File: config.mk
export PLATFORM = asap7
export DESIGN_NAME = sin_pwm_gen
export DESIGN_NICKNAME = d
export VERILOG_FILES = /design/src/rtl/sin_pwm_gen.sv
export SDC_FILE = /design/constraint.sdc
export NUM_CORES = 1
export LEC_CHECK = 0
export BUFFER_PORTS_ARGS = -buffer_cell BUFx3_ASAP7_75t_R
export CORE_ASPECT_RATIO = 0.9
export CORE_MARGIN = 1.2
export CORE_UTILIZATION = 55
export CORNER = TC
export CTS_CLUSTER_DIAMETER = 8
export DETAILED_ROUTE_END_ITERATION = 12
export GPL_TIMING_DRIVEN = 0
export HOLD_SLACK_MARGIN = 8.0
export PLACE_DENSITY = 0.81
export REMOVE_ABC_BUFFERS = 1
export SLEW_MARGIN = 20
export SYNTH_ARGS = -nofsm -noshare
export SYNTH_HDL_FRONTEND = slang
export SYNTH_SLANG_ARGS = --single-unit
File: constraint.sdc
# times in ps, capacitances in fF
create_clock -name pwm_clk -period 525 [get_ports pwm_clk]
set_input_delay 26.25 -clock pwm_clk [delete_from_list [all_inputs] [get_ports pwm_clk]]
set_output_delay 26.25 -clock pwm_clk [all_outputs]
set_load 5 [all_outputs]
File: src/rtl/sin_pwm_gen.sv
// sin_pwm_gen: sine-modulated PWM generator.
// A phase accumulator addresses a 16-entry quarter-wave sine ROM. The resulting
// 8-bit sample becomes the duty cycle of a 256-cycle PWM period. Duty, FTW loads
// and start/stop all take effect only on period boundaries, so the output never
// glitches mid-period.
//
// FTW handshake: ftw_load is a single-cycle request that carries ftw. The value
// waits in ftw_pend until the next period boundary or run entry. A later load
// overwrites an earlier one that is still waiting. ftw_ack pulses for one cycle
// when the value becomes active.
//
// Optional build macro SIN_PWM_COMPL_EN adds a complementary output, pwm_out_n.
// After every edge of the raw comparison, DEAD cycles with both outputs low are
// inserted.
`timescale 1ns/1ps

module sin_pwm_gen #(
    parameter int PHASE_BITS = 12,
    parameter int DEAD       = 2
) (
    input  logic                  rst,
    input  logic                  pwm_clk,
    input  logic                  en,
    input  logic [PHASE_BITS-1:0] ftw,
    input  logic                  ftw_load,
    output logic                  ftw_ack,
    output logic                  pwm_out,
`ifdef SIN_PWM_COMPL_EN
    output logic                  pwm_out_n,
`endif
    output logic [7:0]            sample,
    output logic                  period_start,
    output logic                  busy
);

    typedef enum logic [1:0] {
        IDLE = 2'd0,
        RUN  = 2'd1,
        STOP = 2'd2
    } state_t;

    state_t                state_q;
    state_t                state_d;

    logic [PHASE_BITS-1:0] phase;
    logic [PHASE_BITS-1:0] ftw_act;
    logic [PHASE_BITS-1:0] ftw_pend;
    logic                  pend_flag;
    logic [7:0]            cnt;
    logic [7:0]            duty;

    logic                  active;
    logic                  boundary;
    logic                  start;
    logic                  apply;
    logic                  raw_d;

    logic [1:0]            quad;
    logic [3:0]            idx;
    logic [3:0]            rom_addr;
    logic [6:0]            rom_val;
    logic [7:0]            sample_nxt;

    // The top 6 phase bits are needed to address the ROM. A negative dead time is meaningless.
    if (PHASE_BITS < 6 || DEAD < 0 || DEAD > 254) begin : g_param_guard
        $error("sin_pwm_gen: PHASE_BITS must be >= 6 and DEAD in 0..254");
    end

    // Quarter-wave sine magnitudes. Quadrant folding happens outside the table.
    function automatic logic [6:0] rom_q(input logic [3:0] i);
        case (i)
            4'd0:    rom_q = 7'd6;
            4'd1:    rom_q = 7'd19;
            4'd2:    rom_q = 7'd31;
            4'd3:    rom_q = 7'd43;
            4'd4:    rom_q = 7'd54;
            4'd5:    rom_q = 7'd65;
            4'd6:    rom_q = 7'd76;
            4'd7:    rom_q = 7'd85;
            4'd8:    rom_q = 7'd94;
            4'd9:    rom_q = 7'd102;
            4'd10:   rom_q = 7'd109;
            4'd11:   rom_q = 7'd115;
            4'd12:   rom_q = 7'd120;
            4'd13:   rom_q = 7'd123;
            4'd14:   rom_q = 7'd126;
            4'd15:   rom_q = 7'd127;
            default: rom_q = 7'd0;
        endcase
    endfunction

    // The PWM keeps running in STOP, so both RUN and STOP count as active.
    assign active = (state_q != IDLE);

    // A STOP that is re-armed on its last cycle must roll over exactly like RUN.
    assign boundary = (cnt == 8'd255) && ((state_q == RUN) || ((state_q == STOP) && en));
    assign start    = (state_q == IDLE) && en;
    assign apply    = boundary || start;
    assign raw_d    = active && (cnt < duty);
    assign busy     = active;

    // Fold the phase into a quadrant and an index, then add the signed magnitude to midscale.
    always_comb begin
        quad       = phase[PHASE_BITS-1:PHASE_BITS-2];
        idx        = phase[PHASE_BITS-3:PHASE_BITS-6];
        rom_addr   = quad[0] ? (4'd15 - idx) : idx;
        rom_val    = rom_q(rom_addr);
        sample_nxt = quad[1] ? (8'd128 - {1'b0, rom_val}) : (8'd128 + {1'b0, rom_val});
    end

    // FSM state register.
    always_ff @(posedge pwm_clk or negedge rst) begin
        if (!rst) begin
            state_q <= IDLE;
        end else begin
            state_q <= state_d;
        end
    end

    // FSM next state. STOP lets the current period finish before it returns to IDLE.
    always_comb begin
        state_d = state_q;
        case (state_q)
            IDLE: if (en) state_d = RUN;
            RUN:  if (!en) state_d = STOP;
            STOP: begin
                if (en) begin
                    state_d = RUN;
                end else if (cnt == 8'd255) begin
                    state_d = IDLE;
                end
            end
            default: state_d = IDLE;
        endcase
    end

    // Datapath: the sample is refreshed every cycle. Duty and phase move only at boundaries.
    always_ff @(posedge pwm_clk or negedge rst) begin
        if (!rst) begin
            phase        <= '0;
            cnt          <= 8'd0;
            duty         <= 8'd0;
            sample       <= 8'd128;
            period_start <= 1'b0;
        end else begin
            sample       <= sample_nxt;
            cnt          <= active ? (cnt + 8'd1) : 8'd0;
            period_start <= apply;
            if (apply) begin
                duty <= sample;
            end
            if (boundary) begin
                phase <= phase + ftw_act;
            end
        end
    end

    // FTW handshake. A load on the apply cycle bypasses ftw_pend and goes straight into ftw_act.
    always_ff @(posedge pwm_clk or negedge rst) begin
        if (!rst) begin
            ftw_act   <= '0;
            ftw_pend  <= '0;
            pend_flag <= 1'b0;
            ftw_ack   <= 1'b0;
        end else begin
            ftw_ack <= 1'b0;
            if (apply) begin
                if (ftw_load) begin
                    ftw_act <= ftw;
                end else if (pend_flag) begin
                    ftw_act <= ftw_pend;
                end
                ftw_ack   <= ftw_load | pend_flag;
                pend_flag <= 1'b0;
            end else if (ftw_load) begin
                ftw_pend  <= ftw;
                pend_flag <= 1'b1;
            end
        end
    end

`ifdef SIN_PWM_COMPL_EN
    localparam logic [7:0] DEAD_C = 8'(DEAD);

    logic       pwm_raw;
    logic [7:0] run_q;
    logic [7:0] run_nxt;

    // run_nxt counts how long the raw comparison has held its value. It saturates so it cannot wrap.
    always_comb begin
        if (raw_d != pwm_raw) begin
            run_nxt = 8'd0;
        end else if (run_q == 8'hFF) begin
            run_nxt = run_q;
        end else begin
            run_nxt = run_q + 8'd1;
        end
    end

    // An output rises only after the raw level has been stable for DEAD cycles.
    always_ff @(posedge pwm_clk or negedge rst) begin
        if (!rst) begin
            pwm_raw   <= 1'b0;
            run_q     <= 8'd0;
            pwm_out   <= 1'b0;
            pwm_out_n <= 1'b0;
        end else begin
            pwm_raw   <= raw_d;
            run_q     <= run_nxt;
            pwm_out   <= raw_d && (run_nxt >= DEAD_C);
            pwm_out_n <= active && !raw_d && (run_nxt >= DEAD_C);
        end
    end
`else
    // Registered raw comparison. It is forced low in IDLE through raw_d.
    always_ff @(posedge pwm_clk or negedge rst) begin
        if (!rst) begin
            pwm_out <= 1'b0;
        end else begin
            pwm_out <= raw_d;
        end
    end
`endif

endmodule

==> results.md, run 1 <==
* R2r worst-path depth at 8
* CTS Buf Count at 9
* Wirelength, routed at between 900 and 1000 microns
* IO Port Bufs at 27
* Maximum vdd drop at 2020 uV
* Layout Cells excl Fill at approximately 610
* Vias in the first global route at between 3000 and 4000
* Die area at approximately 170 sq um
* Crit end category: register
* Post-route ant nets at 0
* Nets@finish at ~550
* Multi-input gate area at 31.2 sq um
* Reg clk slew, reported paths at 22 ps
* Core box area at about 110 sq um
* Cells after synthesis at 429
* Flops & latches, synth at 66
* Wire per inst at 1.55 microns
* Syn Area/Cell at approximately 0.14 sq um
* DP Cell Count at roughly 570
* Max Cap Viol at 0
* Post_cts resized at 0
* Largest net degree at the start of global routing at 67
* Reg2Reg Setup Slack at between 80 and 90 ps
* PwrDens at 4880 nW/um^2
* Fraction of the yosys area taken by sequential cells at 0.414
* Tcrit/Tclk final at 0.837
* DRC violations left at 0
* Outcome: finished, violations left
* Register area at 25.0 sq um
* CTS Buffer Depth at 2
* Setup WS pre-CTS at slightly above 90 ps
* Fin crit period at between 400 and 500 ps
* Yosys warns at 1
* Die Y-Extent at 12.3 microns
* Root buf cell: BUFx4
* Chip Width at 13.4 microns
* Worst EP arrival at 483 ps
* Detailed-routed wire length on M3 at 492 microns
* R2R Path End: ftw_act[0]
* Cell Area, Synth at between 60 and 70 sq um
* P_leak at ~55 nW
* Vias per std cell at approximately 6.6
* Reg-to-reg startpoint: cnt[0]
* Share of layout cells above drive strength 1 at 0.356
* H-tree depth at 3
* Global-route wire length before repair at roughly 1600 microns
* DR pass1 iterations at 4
* Startpoint types: register
* Fillers at 521
* Routed wl M4 at a little over 80 microns
* Fmax at ~2.3 GHz
* Clock Latency Late Sink at approximately 62 ps
* Final setup skew at 4.28 ps
* Total global-route track usage at 0.0723
* FP Rows at 36
* Detailed Place HPWL at about 650 microns
* Initial DRC count at 80
* Synth cell types at 36
* RSZ-0062 raised after global routing: no
* Violated checks: negative hold slack
* Setup Total Neg Slack at 0 ps
* GPL Wtd Cong at between 0.5 and 0.6
* WS Path Type: register to register
* Required time of the critical path at between 500 and 600 ps
* Final worst setup slack at 85.7 ps
* Transition time of the tightest slew-check pin at between 200 and 250 ps
* Max_slew headroom at 0.268
* # IOs at 28
* Starting Density at 0.566
* Setup crit start: cnt[0]
* Final hold vios at 1
* Area grow syn2layout at 14.7%
* TritonCTS clock tree: built
* Final Max Tran Viols at 0
* Final hold slack at -1.54 ps
* Crit path capture: ftw_act[0]
* Antenna cell count at 0
* Vias at between 3000 and 4000
* M2 wire length at approximately 350 microns
* Post-CTS setup buffers at 0
* Final number of setup-violating endpoints at 0
* Gr ovfl total at 0
* CTS Sinks at 66
* Most frequent cells in the layout: DFFASRHQNx1, TIEHIx1, INVx1
* Worst hold-check path type: input pin to async pin
* Worst-path fanout max at 20
[repair_timing]
| item | in CTS | in global routing |
|---|---|---|
| hold buffers | 27 | 0 |
| endpoints found under the setup margin | 0 | 0 |
| hold endpoints to repair | 90 | 0 |
[metal layers]
metal	track usage	share of wire
M5	0.0167	0.019
M6	0	0
M4	0.0239	0.086
M2	0.157	0.37
M3	0.154	0.52
M7	0	0
[sequential cells by signal, indices dropped and copies added, names as in the netlist]
register / count
ftw_act: 12
ftw_pend: 12
phase: 12
cnt: 8
duty: 8
sample: 8
state_q: 2
ftw_ack: 1
pend_flag: 1
period_start: 1
pwm_out: 1
[per-stage QoR]
step / power [mW] / instance area, sq um / util
4_1_cts: 0.339 / 69.2 / 0.650
6_report: 0.338 / 69.2 / 0.650
2_1_floorplan: 0.213 / 61.0 / -
3_3_place_gp: 0.226 / 65.5 / 0.615
3_5_place_dp: 0.228 / 65.5 / 0.615
5_1_grt: 0.349 / 69.2 / 0.650
[synth_stat cells]
cell type | instances | area share
NAND3x1 | 1 | 0.0027
DFFASRHQNx1 | 66 | 0.41
INVx3 | 1 | 0.0012
OR3x1 | 10 | 0.014
AND4x1 | 1 | 0.0017
NOR3x1 | 1 | 0.0027
BUFx2 | 20 | 0.024
AOI21x1 | 13 | 0.025
AO22x1 | 4 | 0.0087
AND3x1 | 18 | 0.026
XNOR2x2 | 23 | 0.061
AO21x1 | 27 | 0.039
TIEHIx1 | 1 | 0.00072
AO21x2 | 9 | 0.015
AOI22x1 | 3 | 0.0072
NAND2x1 | 35 | 0.051
MAJx2 | 9 | 0.020
AO222x2 | 1 | 0.0029
BUFx3 | 3 | 0.0043
OR4x1 | 5 | 0.0085
BUFx6f | 3 | 0.0072
XOR2x2 | 5 | 0.013
OR2x2 | 14 | 0.020
AO32x1 | 5 | 0.0097
AND2x2 | 18 | 0.026
INVx1 | 43 | 0.031
AND2x4 | 1 | 0.0024
AO221x1 | 5 | 0.012
OAI21x1 | 6 | 0.012
OA211x2 | 17 | 0.033
FAx1 | 2 | 0.0068
OA22x2 | 2 | 0.0048
OA21x2 | 23 | 0.039
OAI22x1 | 1 | 0.0024
OR5x1 | 4 | 0.0077
NOR2x1 | 29 | 0.042
[worst min-delay path by stage]
stage / to
floorplan: sample[7]
global placement: state_q[1]
detailed placement: state_q[1]
CTS: duty[6]
global route: pend_flag
finish: duty[6]
[worst max-delay path: stages (launching register included)]
cell         delay [ps]
DFFASRHQNx1          81
OR5x1                74
OR5x1                53
AO21x1               22
OA21x2               45
AO21x2               63
INVx3                29
OA211x2              32
AO21x1               15
[where the power goes]
group / leakage [nW] / total, mW / switching, mW / internal, mW
logic: 41.1 / 0.0771 / 0.0359 / 0.0411
clock network: 2.24 / 0.109 / 0.0495 / 0.0600
registers: 11.4 / 0.151 / 0.0195 / 0.132
[final cells by class]
type	instances	share of cell area
multi-input cells	292	0.451
flip-flops and latches	66	0.361
repair buffers	54	0.0626
tie cells	66	0.0417
well taps	72	0.0303
inverters	44	0.0282
clock buffers	13	0.0242
clock inverters	1	0.00105
[logic make-up after synthesis]
group                    share of synthesized area
XOR/XNOR                                    0.0744
AND/OR/NAND/NOR                              0.205
other                                     0.000725
flip-flops                                   0.414
AO/OA/AOI/OAI                                0.211
buffers and inverters                       0.0681
adder cells (fa/ha/maj)                     0.0263
No activity file was read; power rests on OpenSTA's default activity.
==> run 2, diff against run 1 <==
- PLACE_DENSITY: 0.81 -> 0.84
- clock period: 525 -> 360 ps (I/O delays scaled with it)
==> run 2 against run 1 <==
Compared with the run above: the flow now finishes without violations; worst setup slack lost 77 ps; total power grew 52%; critical endpoint is now phase[11]; hold slack gained 9.5 ps; routed wire length grew 10%; flip-flop and latch count is the same; design area grew 2.5%; global-route usage grew 0.78 points; utilization grew 1.6 points; highest routed layer unchanged; die area is the same; non-clock buffer count grew 16.
==> results.md, run 2 (same netlist as run 1, synthesis figures left out) <==
* Transition time of the tightest slew-check pin at ~190 ps
* Maximum vdd drop at roughly 3400 uV
* Top flop regs: ftw_act x12, ftw_pend x12, phase x12
* Gr ovfl total at 0
* H-tree depth at 3
* Setup Total Neg Slack at 0 ps
* Largest net degree at the start of global routing at 58
* R2R Path End: phase[11]
* RSZ-0062 raised after global routing: no
* Reg2Reg Setup Slack at around 8.4 ps
* FP Rows at 36
* Final Max Tran Viols at 0
* Worst-path fanout max at 12
* Worst hold-check path type: input pin to async pin
* M2 wire length at 368 microns
* Share of layout cells above drive strength 1 at 0.380
* Fin crit period at 352 ps
* Required time of the critical path at 404 ps
* Wire per inst at around 1.7 microns
* Final setup skew at between 4 and 5 ps
* WS Path Type: register to register
* TritonCTS clock tree: built
* Post-DP Area at 65.5 sq um
* Crit end category: register
* Die Y-Extent at ~12 microns
* Reg clk slew, reported paths at approximately 23 ps
* # IOs at 28
* Tcrit/Tclk final at 0.977
* Wirelength, routed at ~1000 microns
* Final Instance Area at just over 70 sq um
* DRC violations left at 0
* Chip Width at around 13 microns
* Root buf cell: BUFx4
* Nets@finish at about 570
* Vias at 4200
* Worst EP arrival at ~400 ps
* Detailed-routed wire length on M3 at around 550 microns
* Most frequent cells in the layout: DFFASRHQNx1, TIEHIx1, INVx1
* Fillers at between 500 and 600
* Vias per std cell at approximately 6.7
* Final hold vios at 0
* Routed wl M4 at 102 microns
* GPL Wtd Cong at roughly 0.54
* Detailed Place HPWL at 673 microns
* IO Port Bufs at 27
* Global-route wire length before repair at about 1800 microns
* Area grow syn2layout at 17.6%
* Startpoint types: register
* Vias in the first global route at about 4000
* Core box area at roughly 110 sq um
* R2r worst-path depth at 7
* Die area at about 170 sq um
* Final hold slack at 7.91 ps
* Starting Density at 0.566
* CTS Buf Count at 9
* Initial DRC count at about 120
* Outcome: finished clean
* PwrDens at just over 7000 nW/um^2
* Max Cap Viol at 0
* Fmax at about 2.8 GHz
* Total global-route track usage at 0.0801
* CTS Buffer Depth at 2
* Reg-to-reg startpoint: phase[6]
* Antenna cell count at 0
* P_leak at 57.8 nW
* Clock Latency Late Sink at 62 ps
* CTS Sinks at between 60 and 70
* Final number of setup-violating endpoints at 0
* Post-route ant nets at 0
* DR pass1 iterations at 3
* Max_slew headroom at 0.415
## run 2: changes by cell type in the layout (fill, tap and decap cells not counted), sizes merged
cell | previous run | this run
OA21 | 23 | 24
BUF | 67 | 84
INV | 45 | 46
## run 2: worst max-delay path, cell delays in order (launching register included)
cell and delay, ps:
DFFASRHQNx1 105, XOR2x2 53, NAND2x1 12, OR5x1 52
AO21x1 34, NOR2x1 23, OR5x1 27, AND4x1 28
## run 2: worst max-delay path by stage
stage / from / endpoint / slack [ps] / cells past startpoint
global placement: cnt[0] / ftw_act[0] / -69 / 8
global route: phase[7] / phase[11] / 2 / 6
floorplan: cnt[1] / ftw_act[0] / -42 / 8
detailed placement: cnt[1] / ftw_act[0] / -73 / 8
finish: phase[6] / phase[11] / 8 / 7
CTS: cnt[4] / ftw_act[0] / 3 / 8
## run 2: stage by stage
step | cells | worst slack, ps | power, mW | utilization
3_5_place_dp | 567 | -72.8 | 0.333 | 0.615
4_1_cts | 625 | 2.55 | 0.512 | 0.664
5_1_grt | 627 | 2.30 | 0.528 | 0.666
2_1_floorplan | 468 | -41.7 | 0.311 | -
3_3_place_gp | 567 | -69.2 | 0.330 | 0.615
6_report | 627 | 8.41 | 0.512 | 0.666
## run 2: report_power, final
part           switching, mW  internal [mW]
sequential            0.0264          0.192
combinational         0.0572         0.0644
clock                 0.0779         0.0940
total                  0.162          0.350
## run 2: cell type report
type | instances | area [sq um] | share of cell area
Clock buffer | 14 | 1.78 | 0.0251
Clock inverter | 2 | 0.175 | 0.00247
Inverter | 44 | 1.97 | 0.0277
Tap cell | 72 | 2.10 | 0.0296
Timing Repair Buffer | 70 | 5.74 | 0.0809
Sequential cell | 66 | 25.0 | 0.353
Tie cell | 66 | 2.89 | 0.0407
Multi-Input combinational cell | 293 | 31.3 | 0.441
## run 2: routing by layer
metal  GRT usage  part of all wire  vias up
M1             -                 -     1622
M2         0.174              0.35     2328
M3         0.174              0.53      232
M4        0.0230             0.098       18
M5        0.0174             0.017        0
M6             0                 0        0
M7             0                 0        -
## run 2: repair_timing
| action | in CTS | in global routing |
|---|---|---|
| gates resized for setup | 2 | 0 |
| cloned | 1 | 0 |
| pin swaps | 2 | 0 |
| setup buffers | 9 | 2 |
| hold endpoints to repair | 92 | 0 |
| hold buffers | 32 | 0 |
| setup endpoints to repair | 37 | 12 |
==> run 3, diff against run 2 <==
==> constraint.sdc (replaced) <==
# times in ps, capacitances in fF
create_clock -name pwm_clk -period 360 [get_ports pwm_clk]
set_input_delay 54 -clock pwm_clk [delete_from_list [all_inputs] [get_ports pwm_clk]]
set_output_delay 54 -clock pwm_clk [all_outputs]
set_load 5 [all_outputs]
==> run 3 against run 2 <==
Compared with the run above: sequential share of layout area up 1.1 points; hold slack better by 3.3 ps; critical path depth unchanged; flip-flop and latch count unchanged; register-to-register slack about the same; sequential power barely moved; clock power is essentially flat; global-route usage is 0.30 points lower; maximum frequency hardly changed; final cell count decreased by 4.8%; highest routed layer unchanged.
==> results.md, run 3 (same netlist as run 1, synthesis figures left out) <==
* Wirelength, routed at 1000 microns
* Max Cap Viol at 0
* Vias per std cell at about 6.8
* Top flop regs: ftw_act x12, ftw_pend x12, phase x12
* Final Max Tran Viols at 0
* Hold path cells at 2
* Wire per inst at ~1.7 microns
* Reg2Reg Setup Slack at approximately 8.2 ps
* Transition time of the tightest slew-check pin at 213 ps
* Final hold slack at around 11 ps
* Post-route ant nets at 0
* Area grow syn2layout at 14.0%
* Die area at 166 sq um
* CTS Buf Count at 9
* TritonCTS clock tree: built
* Worst hold-check path type: input pin to register
* Final worst setup slack at ~8.2 ps
* DRC violations left at 0
* Hold Path Sink: ftw_pend[1]
* WS Path Type: register to register
* H-tree depth at 3
* Antenna cell count at 0
* Most frequent cells in the layout: DFFASRHQNx1, TIEHIx1, INVx1
* Setup WS pre-CTS at -72.8 ps
* Detailed-routed wire length on M3 at 524 microns
* Vias at slightly above 4000
* Reg clk slew, reported paths at about 22 ps
* IO Port Bufs at 27
* Die Y-Extent at 12.3 microns
* Reg-to-reg startpoint: phase[6]
* Fin crit period at approximately 350 ps
* Maximum vdd drop at between 3000 and 4000 uV
* Routed wl M4 at ~96 microns
* Root buf cell: BUFx4
* Crit end category: register
* # IOs at 28
* CTS Buffer Depth at 2
* Starting Density at 0.566
* DR pass1 iterations at 4
* M2 wire length at around 360 microns
* Share of layout cells above drive strength 1 at 0.345
* GPL Wtd Cong at ~0.54
* Max_slew headroom at 0.336
* Gr ovfl total at 0
* FP Rows at 36
* Core box area at ~110 sq um
* Tcrit/Tclk final at 0.977
* Largest net degree at the start of global routing at between 60 and 70
* R2R Path End: phase[11]
* Final number of setup-violating endpoints at 0
* Initial DRC count at between 100 and 150
* CTS Sinks at 66
* Chip Width at 13.4 microns
* Fmax at ~2.8 GHz
* Worst Min Path Start: ftw[1]
* Final setup skew at 4.51 ps
* Total global-route track usage at 0.0772
* Vias in the first global route at between 3000 and 4000
* Detailed Place HPWL at roughly 670 microns
* Nets@finish at between 500 and 600
* Clock Latency Late Sink at 62 ps
* Outcome: finished clean
* RSZ-0062 raised after global routing: no
* Worst EP arrival at between 300 and 400 ps
* R2r worst-path depth at 7
* Global-route wire length before repair at 1720 microns
* Worst-path fanout max at 12
* Required time of the critical path at 404 ps
* Startpoint types: register
* PwrDens at about 7300 nW/um^2
* Final hold vios at 0
* P_leak at about 56 nW
* Fillers at between 500 and 600
## run 3: repair_timing
item                                    4_1_cts  5_1_grt
endpoints found under the setup margin       37       11
pin swaps                                     2        0
setup buffers                                 9        2
cloned                                        1        0
gates resized for setup                       2        0
hold buffers                                  1        1
hold endpoints to repair                      2        1
## run 3: cell type report
class	count	area (sq um)	area share
clock buffer	14	1.78	0.0259
clock inverter	2	0.175	0.00254
inverter	44	1.97	0.0286
multi-input combinational	293	31.3	0.455
sequential	66	25.0	0.364
tap	72	2.10	0.0305
tie	66	2.89	0.0420
timing repair buffer	40	3.56	0.0517
## run 3: routing by layer
metal / GRT usage / vias up / part of all wire
M5: 0.0174 / 0 / 0.019
M1: - / 1562 / -
M4: 0.0230 / 26 / 0.096
M2: 0.172 / 2227 / 0.36
M6: 0 / 0 / 0
M3: 0.163 / 216 / 0.52
M7: 0 / - / 0
## run 3: worst max-delay path by stage
stage | startpoint | endpoint | slack, ps | cells after the start
CTS | cnt[4] | ftw_act[0] | 3 | 8
global route | phase[7] | phase[11] | 2 | 6
finish | phase[6] | phase[11] | 8 | 7
global placement | cnt[0] | ftw_act[0] | -69 | 8
detailed placement | cnt[1] | ftw_act[0] | -73 | 8
floorplan | cnt[1] | ftw_act[0] | -42 | 8
## run 3: metrics by stage
stage          utilization  power [mW]  cells  TNS, ps  instance area [sq um]
3_5_place_dp         0.615       0.333    567     -943                   65.5
6_report             0.646       0.505    597        0                   68.8
5_1_grt              0.646       0.522    597        0                   68.8
2_1_floorplan            -       0.311    468     -317                   61.0
3_3_place_gp         0.615       0.330    567     -884                   65.5
4_1_cts              0.643       0.507    594        0                   68.5
## run 3: critical path, stage by stage (launching register included)
cell,delay (ps)
DFFASRHQNx1,104
XOR2x2,53
NAND2x1,12
OR5x1,52
AO21x1,34
NOR2x1,23
OR5x1,27
AND4x1,28
## run 3: power by group
part           switching (mW)  leakage, nW  internal [mW]  total (mW)
Clock                  0.0773         2.51         0.0940       0.171
Sequential             0.0264         11.4          0.192       0.218
Combinational          0.0553         41.8         0.0600       0.115
Total                   0.159         55.7          0.346       0.505
